===== config.mk =====
export PLATFORM = ihp-sg13g2
export DESIGN_NAME = uart_rxr
export DESIGN_NICKNAME = d
export VERILOG_FILES = /design/src/rtl/uart_pkg.sv /design/src/rtl/sync_2ff.sv /design/src/rtl/uart_rxr.sv
export SDC_FILE = /design/constraint.sdc
export NUM_CORES = 1
export LEC_CHECK = 0
export BUFFER_PORTS_ARGS = -buffer_cell sg13g2_buf_2
export CORE_MARGIN = 24
export CORE_UTILIZATION = 55
export DETAILED_ROUTE_END_ITERATION = 10
export PLACE_DENSITY = 0.78
export SLEW_MARGIN = 5
export SYNTH_ARGS = -nofsm -noshare
export SYNTH_HDL_FRONTEND = slang
export SYNTH_HIERARCHICAL = 1
export SYNTH_SLANG_ARGS = --single-unit

===== constraint.sdc =====
create_clock -name i_clk -period 1.66 [get_ports i_clk]
set_clock_uncertainty 0.1 [all_clocks]
set_input_delay 0.498 -clock i_clk [delete_from_list [all_inputs] [get_ports i_clk]]
set_output_delay 0.498 -clock i_clk [all_outputs]
set_load 0.005 [all_outputs]

===== src/rtl/uart_pkg.sv =====
// Shared UART definitions used by both the transmitter and receiver.
// Holds the frame geometry, the default baud divisor and the receiver state encoding.
package uart_pkg;

    localparam int unsigned DATA_BITS            = 8;
    localparam int unsigned DEFAULT_CLKS_PER_BIT = 10;

    typedef enum logic [2:0] {
        StIdle,
        StStart,
        StData,
        StStop,
        StBreak
    } uart_state_e;

endpackage


===== src/rtl/sync_2ff.sv =====
// Generic two-flop synchronizer for a single asynchronous bit.
// RstVal sets the flop value during reset so an idle line does not look active.
module sync_2ff #(
    parameter logic RstVal = 1'b0
) (
    input  logic clk_i,
    input  logic rst_ni,
    input  logic d_i,
    output logic q_o
);

    logic meta_q;
    logic sync_q;

    always_ff @(posedge clk_i or negedge rst_ni) begin
        if (!rst_ni) begin
            meta_q <= RstVal;
            sync_q <= RstVal;
        end else begin
            meta_q <= d_i;
            sync_q <= meta_q;
        end
    end

    assign q_o = sync_q;

endmodule


===== src/rtl/uart_rxr.sv =====
// 8N1 UART receiver: oversamples the line, centre-samples each bit and emits the byte
// with a one-cycle valid pulse, or a one-cycle framing-error pulse on a low stop bit.
module uart_rxr
    import uart_pkg::*;
#(
    parameter int unsigned CLKS_PER_BIT = DEFAULT_CLKS_PER_BIT
) (
    input  logic                 i_clk,
    input  logic                 i_rst_n,
    input  logic                 i_dataline,
    output logic [DATA_BITS-1:0] o_byte,
    output logic                 o_data_valid,
    output logic                 o_frame_err,
    output logic                 o_busy
);

    localparam int unsigned HALF_BIT = (CLKS_PER_BIT - 1) / 2;
    localparam int unsigned CntW     = $clog2(CLKS_PER_BIT);
    localparam int unsigned IdxW     = $clog2(DATA_BITS);

    localparam logic [CntW-1:0] CntHalf = CntW'(HALF_BIT);
    localparam logic [CntW-1:0] CntLast = CntW'(CLKS_PER_BIT - 1);
    localparam logic [IdxW-1:0] IdxLast = IdxW'(DATA_BITS - 1);

    logic rx;

    sync_2ff #(
        .RstVal (1'b1)
    ) u_sync (
        .clk_i  (i_clk),
        .rst_ni (i_rst_n),
        .d_i    (i_dataline),
        .q_o    (rx)
    );

    uart_state_e          state_q, state_d;
    logic [CntW-1:0]      clk_cnt_q, clk_cnt_d;
    logic [IdxW-1:0]      bit_idx_q, bit_idx_d;
    logic [DATA_BITS-1:0] shift_q, shift_d;
    logic [DATA_BITS-1:0] byte_q, byte_d;
    logic                 valid_q, valid_d;
    logic                 ferr_q, ferr_d;

    always_ff @(posedge i_clk or negedge i_rst_n) begin
        if (!i_rst_n) begin
            state_q   <= StIdle;
            clk_cnt_q <= '0;
            bit_idx_q <= '0;
            shift_q   <= '0;
            byte_q    <= '0;
            valid_q   <= 1'b0;
            ferr_q    <= 1'b0;
        end else begin
            state_q   <= state_d;
            clk_cnt_q <= clk_cnt_d;
            bit_idx_q <= bit_idx_d;
            shift_q   <= shift_d;
            byte_q    <= byte_d;
            valid_q   <= valid_d;
            ferr_q    <= ferr_d;
        end
    end

    always_comb begin
        state_d   = state_q;
        clk_cnt_d = clk_cnt_q + CntW'(1);
        bit_idx_d = bit_idx_q;
        shift_d   = shift_q;
        byte_d    = byte_q;
        valid_d   = 1'b0;
        ferr_d    = 1'b0;

        unique case (state_q)
            StIdle: begin
                clk_cnt_d = '0;
                if (!rx) begin
                    state_d = StStart;
                end
            end
            StStart: begin
                if (clk_cnt_q == CntHalf) begin
                    clk_cnt_d = '0;
                    if (!rx) begin
                        state_d   = StData;
                        bit_idx_d = '0;
                    end else begin
                        state_d = StIdle;
                    end
                end
            end
            StData: begin
                if (clk_cnt_q == CntLast) begin
                    clk_cnt_d          = '0;
                    shift_d[bit_idx_q] = rx;
                    if (bit_idx_q == IdxLast) begin
                        state_d = StStop;
                    end else begin
                        bit_idx_d = bit_idx_q + IdxW'(1);
                    end
                end
            end
            StStop: begin
                // Leaving mid-stop-bit lets a following start edge be caught with no idle gap.
                if (clk_cnt_q == CntLast) begin
                    clk_cnt_d = '0;
                    if (rx) begin
                        byte_d  = shift_q;
                        valid_d = 1'b1;
                        state_d = StIdle;
                    end else begin
                        ferr_d  = 1'b1;
                        state_d = StBreak;
                    end
                end
            end
            StBreak: begin
                // A line held low must rise before a new start edge can be recognised.
                clk_cnt_d = '0;
                if (rx) begin
                    state_d = StIdle;
                end
            end
            default: begin
                clk_cnt_d = '0;
                state_d   = StIdle;
            end
        endcase
    end

    assign o_byte       = byte_q;
    assign o_data_valid = valid_q;
    assign o_frame_err  = ferr_q;
    assign o_busy       = (state_q != StIdle);

endmodule


==> results of run 1 <==
==> worst max-delay path, cell delays in order (launching register included) <==
cell and delay, ns:
dfrbpq_1 0.19, buf_1 0.14, nor2_1 0.15, nand2b_1 0.08, buf_2 0.08
==> where the power goes <==
group	switching (W)	total, W	internal, W
Sequential	0.0000631	0.00117	0.00111
Combinational	0.000161	0.000292	0.000131
Clock	0.000157	0.000267	0.000109
==> cell usage after synthesis <==
cell type / instances / share of area
nor2_2: 1 / 0.0044
and3_1: 4 / 0.020
a21o_1: 1 / 0.0051
nand2_1: 7 / 0.020
or2_2: 2 / 0.0088
dfrbpq_1: 30 / 0.59
nand2b_2: 1 / 0.0059
nand3_1: 1 / 0.0037
o21ai_1: 3 / 0.011
a22oi_1: 1 / 0.0044
buf_4: 1 / 0.0059
and2_1: 3 / 0.011
nor4_1: 1 / 0.0044
nand2b_1: 4 / 0.015
inv_2: 2 / 0.0059
nor4_2: 1 / 0.0088
xor2_1: 1 / 0.0059
nor2b_1: 2 / 0.0073
nand4_1: 1 / 0.0044
nor3_1: 6 / 0.022
nor2_1: 14 / 0.041
inv_1: 4 / 0.0088
nand3b_1: 1 / 0.0051
a21oi_1: 5 / 0.018
buf_1: 1 / 0.0029
mux2_1: 16 / 0.12
buf_8: 2 / 0.019
xnor2_1: 3 / 0.018
or2_1: 1 / 0.0037
==> per-layer routing <==
layer / wire length (um) / part of all wire / vias to the layer above
Metal2: 1640 / 0.48 / 415
Metal1: - / - / 488
Metal5: 0 / 0 / -
Metal4: 98 / 0.029 / 0
Metal3: 1670 / 0.49 / 19
==> layout make-up <==
class	count	area, um^2	share of cell area
repair buffers	24	198	0.0732
inverters	6	36.3	0.0134
flip-flops and latches	30	1470	0.544
clock inverters	2	10.9	0.00403
multi-input cells	80	905	0.335
clock buffers	9	81.6	0.0302
==> through the flow <==
step           cells  hold WS (ns)  utilization
3_5_place_dp     140        0.0972        0.609
2_1_floorplan    120        0.0836            -
3_3_place_gp     140        0.0857        0.609
6_report         151        0.0972        0.630
4_1_cts          151         0.103        0.630
5_1_grt          151         0.110        0.630
==> cells in the final DEF (no fill, tap or decap), drive strengths merged, types with 2 or more instances in the layout <==
cell,count
nor2b,2
o21ai,3
nand2b,5
a21oi,5
and2,3
or2,3
nor4,2
inv,8
and3,4
nor2,15
buf,33
dfrbpq,30
xnor2,3
nor3,6
nand2,7
mux2,16
==> sequential cells by signal, indices dropped and copies added, names as in the netlist <==
name and flops:
clk_cnt_q 4, state_q 3, u_sync/meta_q 1, o_byte 8
o_frame_err 1, o_data_valid 1, shift_q 8, bit_idx_q 3
u_sync/q_o 1
==> worst max-delay path by stage <==
stage                 startpoint         to  slack [ns]  cells past startpoint
finish                state_q[1]     o_busy        0.19                      4
global route          state_q[1]     o_busy        0.08                      4
detailed placement  clk_cnt_q[0]  o_byte[7]        0.30                      6
CTS                   state_q[1]     o_busy        0.18                      4
floorplan           clk_cnt_q[1]  o_byte[0]        0.51                      6
global placement    clk_cnt_q[1]  o_byte[0]        0.34                      6
==> kinds of logic after synthesis <==
family,count (synthesis),share of synthesized area
buf+inv,10,0.0424
mux,16,0.117
xor+xnor,4,0.0234
flops,30,0.593
simple gates,50,0.186
compound gates,10,0.0388
==> results.sh, run 1 <==
export IMPL_dp_hpwl_mm=2.66
export IMPL_rrSetupSlack_ns=0.29
export IMPL_cts_tree="built"
export IMPL_drive_gt1_frac=0.192
export IMPL_design_area_um2=2700
export IMPL_pin_count=14
export IMPL_min_from="u_sync/meta_q"
export IMPL_htree_levels=3
export IMPL_period_needed_ns=1.47
export IMPL_grt_pass1_wl_mm=5.56
export IMPL_drv_fanout=0
export IMPL_root_buffer="buf_2"
export IMPL_status="completed"
export IMPL_setup_ws_ns=0.190
export IMPL_finalPower_w=0.00173
export IMPL_critPathKind="reg -> out"
export IMPL_crit_arrival_ns=0.87
export IMPL_grt_use_total=0.0413
export IMPL_worst_r2r_endpoint="o_byte[7]"
export IMPL_setup_violations=0
export IMPL_postCtsHoldBufs=0
export IMPL_area_growth_pct=8.92
export IMPL_syn_inst=120
export IMPL_peakVddDrop_uv=3780
export IMPL_n_tap_cell=0
export IMPL_min_path_type="reg -> reg"
export IMPL_hold_path_depth=0
export IMPL_grt_overflow=0
export IMPL_die_x_um=115
export IMPL_start_util=0.579
export IMPL_syn_area_um2=2480
export IMPL_antenna_found_initial=0
export IMPL_worst_r2r_path_depth=6
export IMPL_slew_viol_final=0
export IMPL_clockBufferDepth=2
export IMPL_viasPerCell=6.11
export IMPL_crit_path_max_fanout=8
export IMPL_ys_seq_area_frac=0.593
export IMPL_dpl_cell_area_um2=2610
export IMPL_post_cts_resized=0
export IMPL_cts_inserted_buffers=9
export IMPL_coreArea_um2=4290
export IMPL_cts_num_sinks=30
export IMPL_drc=0
export IMPL_finalCritPeriodShare=0.885
export IMPL_nets=154
export IMPL_grt_pass1_vias=928
export IMPL_cts_clk_slew_worst_paths_ns=0.05
export IMPL_dieArea_um2=13300
export IMPL_syn_avg_cell_area_um2=20.7
export IMPL_drtIter0Drc=70
export IMPL_rows=17
export IMPL_cts_setup_buffers=0
export IMPL_powerDensity_nw_per_um2=640
export IMPL_num_antenna_cells=0
export IMPL_max_freq_mhz=680
export IMPL_ant_nets=0
export IMPL_busiest_layer="Metal2"
export IMPL_drv_cap=0
export IMPL_n_fill_cell=236
export IMPL_dp_slack_ns=0.302
export IMPL_yosys_warnings=4
export IMPL_rsz0062_at_grt="false"
export IMPL_dr_pass1_iters=4
export IMPL_worstSetupStartpointType="flip-flop"
export IMPL_synthDistinctLibCells=29
export IMPL_slew_headroom=0.875
export IMPL_io_buffers=13
export IMPL_metal3_usage=0.0675
export IMPL_wire_per_inst_um=22.6
export IMPL_setup_tns_ns=0
export IMPL_metal4_usage=0
export IMPL_grtUsagemetal2=0.102
export IMPL_vias=922
export IMPL_synth_seq_cells=30
export IMPL_crit_path_end_kind="output pin"
export IMPL_hold_violations=0
export IMPL_leakage_nw=109
export IMPL_grt_max_degree=9
export IMPL_gp_congestion=0.458
export IMPL_r2r_start="clk_cnt_q[1]"
export IMPL_die_h_um=115
export IMPL_totalWireLength_mm=3.41
export IMPL_clock_latency_ns=0.23
export IMPL_tightestPinTransition_ns=0.313
export IMPL_min_to="u_sync/q_o"
export IMPL_synth_fp_nets=123
export IMPL_worstPathRequired_ns=1.06
Note: power is estimated with default switching activity, not from simulation.
==> run 2, diff against run 1 <==
SYNTH_HIERARCHICAL = default   (was 1)
==> run 2 against run 1 <==
Die area grew 1.2%; sequential share of layout area decreased by 0.97 points; cell area increased by 1.8%; flip-flop and latch count stayed put; highest routed layer unchanged; non-clock buffer count shrank 4; clock power about the same; synthesized cell count up 5.0%; routed wire length increased by 12%; register-to-register slack got worse by 0.07 ns.
==> results.sh, run 2 <==
export IMPL_critPathKind="reg -> reg"
export IMPL_min_path_type="reg -> reg"
export IMPL_busiest_layer="Metal2"
export IMPL_synth_top_cell_area_share=0.581
export IMPL_cts_num_sinks=30
export IMPL_min_to="u_sync.q_o"
export IMPL_hold_path_depth=0
export IMPL_syn_avg_cell_area_um2=20.1
export IMPL_grtUsagemetal2=0.107
export IMPL_slew_headroom=0.876
export IMPL_crit_arrival_ns=1.46
export IMPL_instances_no_fill=154
export IMPL_r2r_start="clk_cnt_q[0]"
export IMPL_gp_congestion=0.489
export IMPL_yosys_warnings=1
export IMPL_crit_path_end_kind="flip-flop"
export IMPL_peakVddDrop_uv=3590
export IMPL_n_tap_cell=0
export IMPL_grt_pass1_wl_mm=6.29
export IMPL_start_util=0.582
export IMPL_rsz0062_at_grt="false"
export IMPL_drv_cap=0
export IMPL_worstPathRequired_ns=1.67
export IMPL_root_buffer="buf_2"
export IMPL_drc=0
export IMPL_synth_seq_cells=30
export IMPL_final_common_cell="dfrbpq_1"
export IMPL_wire_per_inst_um=24.7
export IMPL_synth_area_top_cells="dfrbpq_1 (58%), mux2_1 (13%), nor3_1 (3.2%)"
export IMPL_synth_fp_nets=129
export IMPL_yosysTopAreaCell="dfrbpq_1"
export IMPL_finalCritPeriodShare=0.870
export IMPL_post_synth_top_count_cell="dfrbpq_1"
export IMPL_num_antenna_cells=0
export IMPL_dr_pass1_iters=4
export IMPL_setup_tns_ns=0
export IMPL_powerDensity_nw_per_um2=604
export IMPL_antenna_found_initial=0
export IMPL_area_growth_pct=8.67
export IMPL_leakage_nw=112
export IMPL_cts_setup_buffers=0
export IMPL_critPathSlowestCell="dfrbpq_1"
export IMPL_postCtsHoldBufs=0
export IMPL_io_buffers=13
export IMPL_rows=17
export IMPL_dp_hpwl_mm=2.90
export IMPL_metal4_usage=0.00137
export IMPL_die_h_um=116
export IMPL_fin_util=0.632
export IMPL_min_from="u_sync.meta_q"
export IMPL_layout_common_cells="dfrbpq_1 (30), buf_2 (22), mux2_1 (18), nor2_1 (10), nor3_1 (9)"
export IMPL_syn_inst=126
export IMPL_totalWireLength_mm=3.81
export IMPL_viasPerCell=6.67
export IMPL_die_x_um=116
export IMPL_grt_pass1_vias=1024
export IMPL_grt_use_total=0.0427
export IMPL_htree_levels=3
export IMPL_dp_slack_ns=0.244
export IMPL_ant_nets=0
export IMPL_hold_violations=0
export IMPL_period_needed_ns=1.44
export IMPL_drtIter0Drc=121
export IMPL_pin_count=14
export IMPL_synthDistinctLibCells=25
export IMPL_path_cells="and2_1, nand2_1, nor4_1, buf_1, mux2_1"
export IMPL_cp_slowest_stage_delay_ns=0.27
export IMPL_yosys_top_cells_count="dfrbpq_1 (30), mux2_1 (18), nor2_1 (10), nor3_1 (9), nand2_1 (8)"
export IMPL_dieArea_um2=13400
export IMPL_dp_cells=143
export IMPL_max_freq_mhz=692
export IMPL_nets=157
export IMPL_ys_seq_area_frac=0.581
export IMPL_clock_latency_ns=0.24
export IMPL_clockBufferDepth=2
export IMPL_slew_viol_final=0
export IMPL_setup_violations=0
export IMPL_cts_tree="built"
export IMPL_syn_area_um2=2530
export IMPL_vias=1027
export IMPL_crit_path_max_fanout=8
export IMPL_cts_inserted_buffers=9
export IMPL_post_cts_resized=0
export IMPL_worst_r2r_endpoint="o_byte[6]"
export IMPL_tightestPinTransition_ns=0.311
export IMPL_ys_flop_type="dfrbpq_1"
export IMPL_worstSetupStartpointType="flip-flop"
export IMPL_worst_r2r_path_depth=5
export IMPL_cts_clk_slew_worst_paths_ns=0.05
export IMPL_coreArea_um2=4350
export IMPL_drv_fanout=0
export IMPL_setup_ws_ns=0.215
export IMPL_metal3_usage=0.0673
export IMPL_grt_max_degree=9
export IMPL_drive_gt1_frac=0.162
export IMPL_grt_overflow=0
export IMPL_rrSetupSlack_ns=0.22
export IMPL_status="completed"
[run 2: cell types whose count changed in the layout (fill, tap and decap cells not counted), moves of 3 or more]
cell / change
nor2_1: -4
nand3_1: +5
nor3_1: +3
nand4_1: +4
buf_1: -4
a221oi_1: +3
and3_1: -4
[run 2: critical path, delay by kind of cell, from the launching register on]
family	cells	cell delay, ns
buffers and inverters	1	0.25
DFF	1	0.27
muxes	1	0.20
and+or+nand+nor	3	0.50
[run 2: power by group]
group | internal, W | switching, W | total (W)
clock | 0.000109 | 0.000159 | 0.000268
sequential | 0.00107 | 0.0000651 | 0.00113
combinational | 0.000110 | 0.000151 | 0.000261
total | 0.00129 | 0.000375 | 0.00166
[run 2: kinds of logic after synthesis]
logic type             Yosys count  share of synthesized area
multiplexers                    18                      0.129
AND/OR/NAND/NOR                 54                      0.195
XOR/XNOR                         1                    0.00574
flip-flops                      30                      0.581
buffers and inverters            9                     0.0294
AO/OA/AOI/OAI                   14                     0.0602
[run 2: cell type report]
type                    instances  area (um^2)
multi-input cells              87          987
clock buffers                   9         81.6
repair buffers                 20          169
clock inverters                 2         10.9
flip-flops and latches         30         1470
inverters                       6         32.7
fillers                       215         1600
[run 2: stage by stage]
stage / cell area, um^2 / total power [W] / hold WS [ns]
2_1_floorplan: 2530 / 0.00134 / 0.0836
3_3_place_gp: 2660 / 0.00139 / 0.0837
3_5_place_dp: 2660 / 0.00141 / 0.0861
4_1_cts: 2750 / 0.00167 / 0.104
5_1_grt: 2750 / 0.00173 / 0.104
6_report: 2750 / 0.00166 / 0.107
[run 2: worst max path at each step]
stage	start	to	slack, ns	depth (start not counted)
4_1_cts	state_q[0]	o_busy	0.21	4
5_1_grt	clk_cnt_q[0]	o_byte[6]	0.10	5
3_5_place_dp	clk_cnt_q[0]	o_byte[6]	0.24	5
6_report	clk_cnt_q[0]	o_byte[6]	0.22	5
3_3_place_gp	clk_cnt_q[0]	o_byte[3]	0.31	5
2_1_floorplan	state_q[1]	shift_q[0]	0.52	4
[run 2: layer usage]
layer	vias to the layer above	routed length, um	part of all wire
Metal3	52	1670	0.44
Metal1	527	-	-
Metal2	448	1890	0.50
Metal5	-	0	0
Metal4	0	247	0.065
==> run 3, diff against run 2 <==
--- a/config.mk
+++ b/config.mk
@@ -7,5 +7,4 @@
 export LEC_CHECK = 0
 export BUFFER_PORTS_ARGS = -buffer_cell sg13g2_buf_2
-export CORE_MARGIN = 24
 export CORE_UTILIZATION = 55
 export DETAILED_ROUTE_END_ITERATION = 10
--- a/constraint.sdc
+++ b/constraint.sdc
@@ -3,3 +3,3 @@
 set_input_delay 0.498 -clock i_clk [delete_from_list [all_inputs] [get_ports i_clk]]
 set_output_delay 0.498 -clock i_clk [all_outputs]
-set_load 0.005 [all_outputs]
+set_load 0.1 [all_outputs]
==> run 3 against run 2 <==
Worst setup slack worse by 0.056 ns; first-iteration DRC count is 20% higher; combinational power is 17% higher; sequential share of layout area is 0.14 points lower; clock-buffer cell count stayed put; total power is 2.7% higher; routed wire length is 0.68% lower; clock power is 1% lower; non-clock buffer count is 1 higher; critical endpoint unchanged; largest power group unchanged; highest routed layer unchanged.
==> results.sh, run 3 (synthesis results as in run 2) <==
export IMPL_coreArea_um2=4320
export IMPL_die_x_um=103
export IMPL_viasPerCell=6.65
export IMPL_worstSetupStartpointType="flip-flop"
export IMPL_dp_hpwl_mm=2.88
export IMPL_postCtsHoldBufs=0
export IMPL_wire_per_inst_um=24.4
export IMPL_n_fill_cell=227
export IMPL_vias=1030
export IMPL_io_buffers=13
export IMPL_area_growth_pct=8.96
export IMPL_dp_slack_ns=0.196
export IMPL_grt_use_total=0.0561
export IMPL_max_freq_mhz=667
export IMPL_pin_count=14
export IMPL_drtIter0Drc=145
export IMPL_slew_viol_final=0
export IMPL_crit_arrival_ns=1.50
export IMPL_period_needed_ns=1.50
export IMPL_cts_inserted_buffers=9
export IMPL_root_buffer="buf_2"
export IMPL_critPathKind="reg -> reg"
export IMPL_clockBufferDepth=2
export IMPL_dpl_cell_area_um2=2670
export IMPL_metal4_length_um=186
export IMPL_crit_path_max_fanout=8
export IMPL_drv_fanout=0
export IMPL_status="completed"
export IMPL_crit_buf_inv=1
export IMPL_start_util=0.586
export IMPL_min_path_type="reg -> reg"
export IMPL_final_common_cell="dfrbpq_1"
export IMPL_worstPathRequired_ns=1.66
export IMPL_grt_pass1_vias=1041
export IMPL_die_h_um=103
export IMPL_crit_path_end_kind="flip-flop"
export IMPL_drt_metal2_wl_mm=2.02
export IMPL_drc=0
export IMPL_grt_pass1_wl_mm=6.39
export IMPL_setup_ws_ns=0.160
export IMPL_htree_levels=3
export IMPL_setup_tns_ns=0
export IMPL_design_area_um2=2760
export IMPL_rsz0062_at_grt="false"
export IMPL_hold_violations=0
export IMPL_peakVddDrop_uv=3090
export IMPL_drive_gt1_frac=0.161
export IMPL_gp_congestion=0.456
export IMPL_cts_clk_slew_worst_paths_ns=0.05
export IMPL_slew_headroom=0.876
export IMPL_tightestPinTransition_ns=0.312
export IMPL_rows=17
export IMPL_drv_cap=0
export IMPL_dieArea_um2=10600
export IMPL_clock_latency_ns=0.23
export IMPL_cts_setup_buffers=0
export IMPL_dr_pass1_iters=4
export IMPL_cts_num_sinks=30
export IMPL_totalWireLength_mm=3.78
export IMPL_powerDensity_nw_per_um2=618
export IMPL_grt_overflow=0
export IMPL_critPathSlowestCell="dfrbpq_1"
export IMPL_cp_slowest_stage_delay_ns=0.28
export IMPL_path_cells="and2_1, nand2_1, nor4_1, buf_1, mux2_1"
export IMPL_crit_family="simple AND/OR/NAND/NOR gates"
export IMPL_leakage_nw=108
export IMPL_post_cts_resized=0
export IMPL_cts_tree="built"
export IMPL_setup_violations=0
export IMPL_layout_common_cells="dfrbpq_1 (30), buf_2 (22), mux2_1 (18), nor2_1 (10), nor3_1 (9)"
export IMPL_ant_nets=0
export IMPL_finalCritPeriodShare=0.904
export IMPL_dr_wl_metal3_mm=1.57
export IMPL_grt_max_degree=9
export IMPL_num_antenna_cells=0
export IMPL_n_tap_cell=0
export IMPL_nets=158
export IMPL_antenna_found_initial=0
-- run 3: cell types whose count changed in the layout (fill, tap and decap cells not counted), sizes merged --
cell / delta
buf: +1
-- run 3: final cells by class --
type                    count  area, um^2  area share
inverters                   6        32.7      0.0118
clock inverters             2        10.9     0.00395
clock buffers               9        81.6      0.0296
multi-input cells          87         987       0.358
flip-flops and latches     30        1470       0.533
repair buffers             21         176      0.0638
-- run 3: routing by layer --
layer,up-vias,GRT usage,share of wire
Metal2,460,0.153,0.54
Metal3,39,0.0812,0.41
Metal5,-,0,0
Metal4,0,0,0.049
Metal1,531,-,-
-- run 3: through the flow --
step                      total power, W  hold slack [ns]  utilization  instances
final                            0.00170            0.104        0.639        155
after global routing             0.00178            0.112        0.639        155
after CTS                        0.00171            0.104        0.639        155
after detailed placement         0.00145           0.0910        0.617        144
after global placement           0.00144           0.0849        0.617        144
after floorplan                  0.00138           0.0836            -        126
-- run 3: final timing paths --
kind / end / from / cells after the start / slack, ns
worst max-delay path: o_byte[6] / clk_cnt_q[0] / 5 / 0.16
max in group asynchronous: o_byte[6] / i_rst_n / 2 / 0.76
worst min-delay path: u_sync.q_o / u_sync.meta_q / 0 / 0.10
min in group asynchronous: clk_cnt_q[0] / i_rst_n / 1 / 0.41
worst min register to register: u_sync.q_o / u_sync.meta_q / 0 / 0.10
worst max register to register: o_byte[6] / clk_cnt_q[0] / 5 / 0.16
-- run 3: where the power goes --
part           internal, W  switching, W
sequential         0.00107     0.0000683
combinational     0.000110      0.000196
clock             0.000110      0.000154
total              0.00129      0.000418
-- run 3: worst reg2reg max path: stages (launching register included) --
cell,delay [ns]
dfrbpq_1,0.28
and2_1,0.16
nand2_1,0.14
nor4_1,0.24
buf_1,0.25
mux2_1,0.21
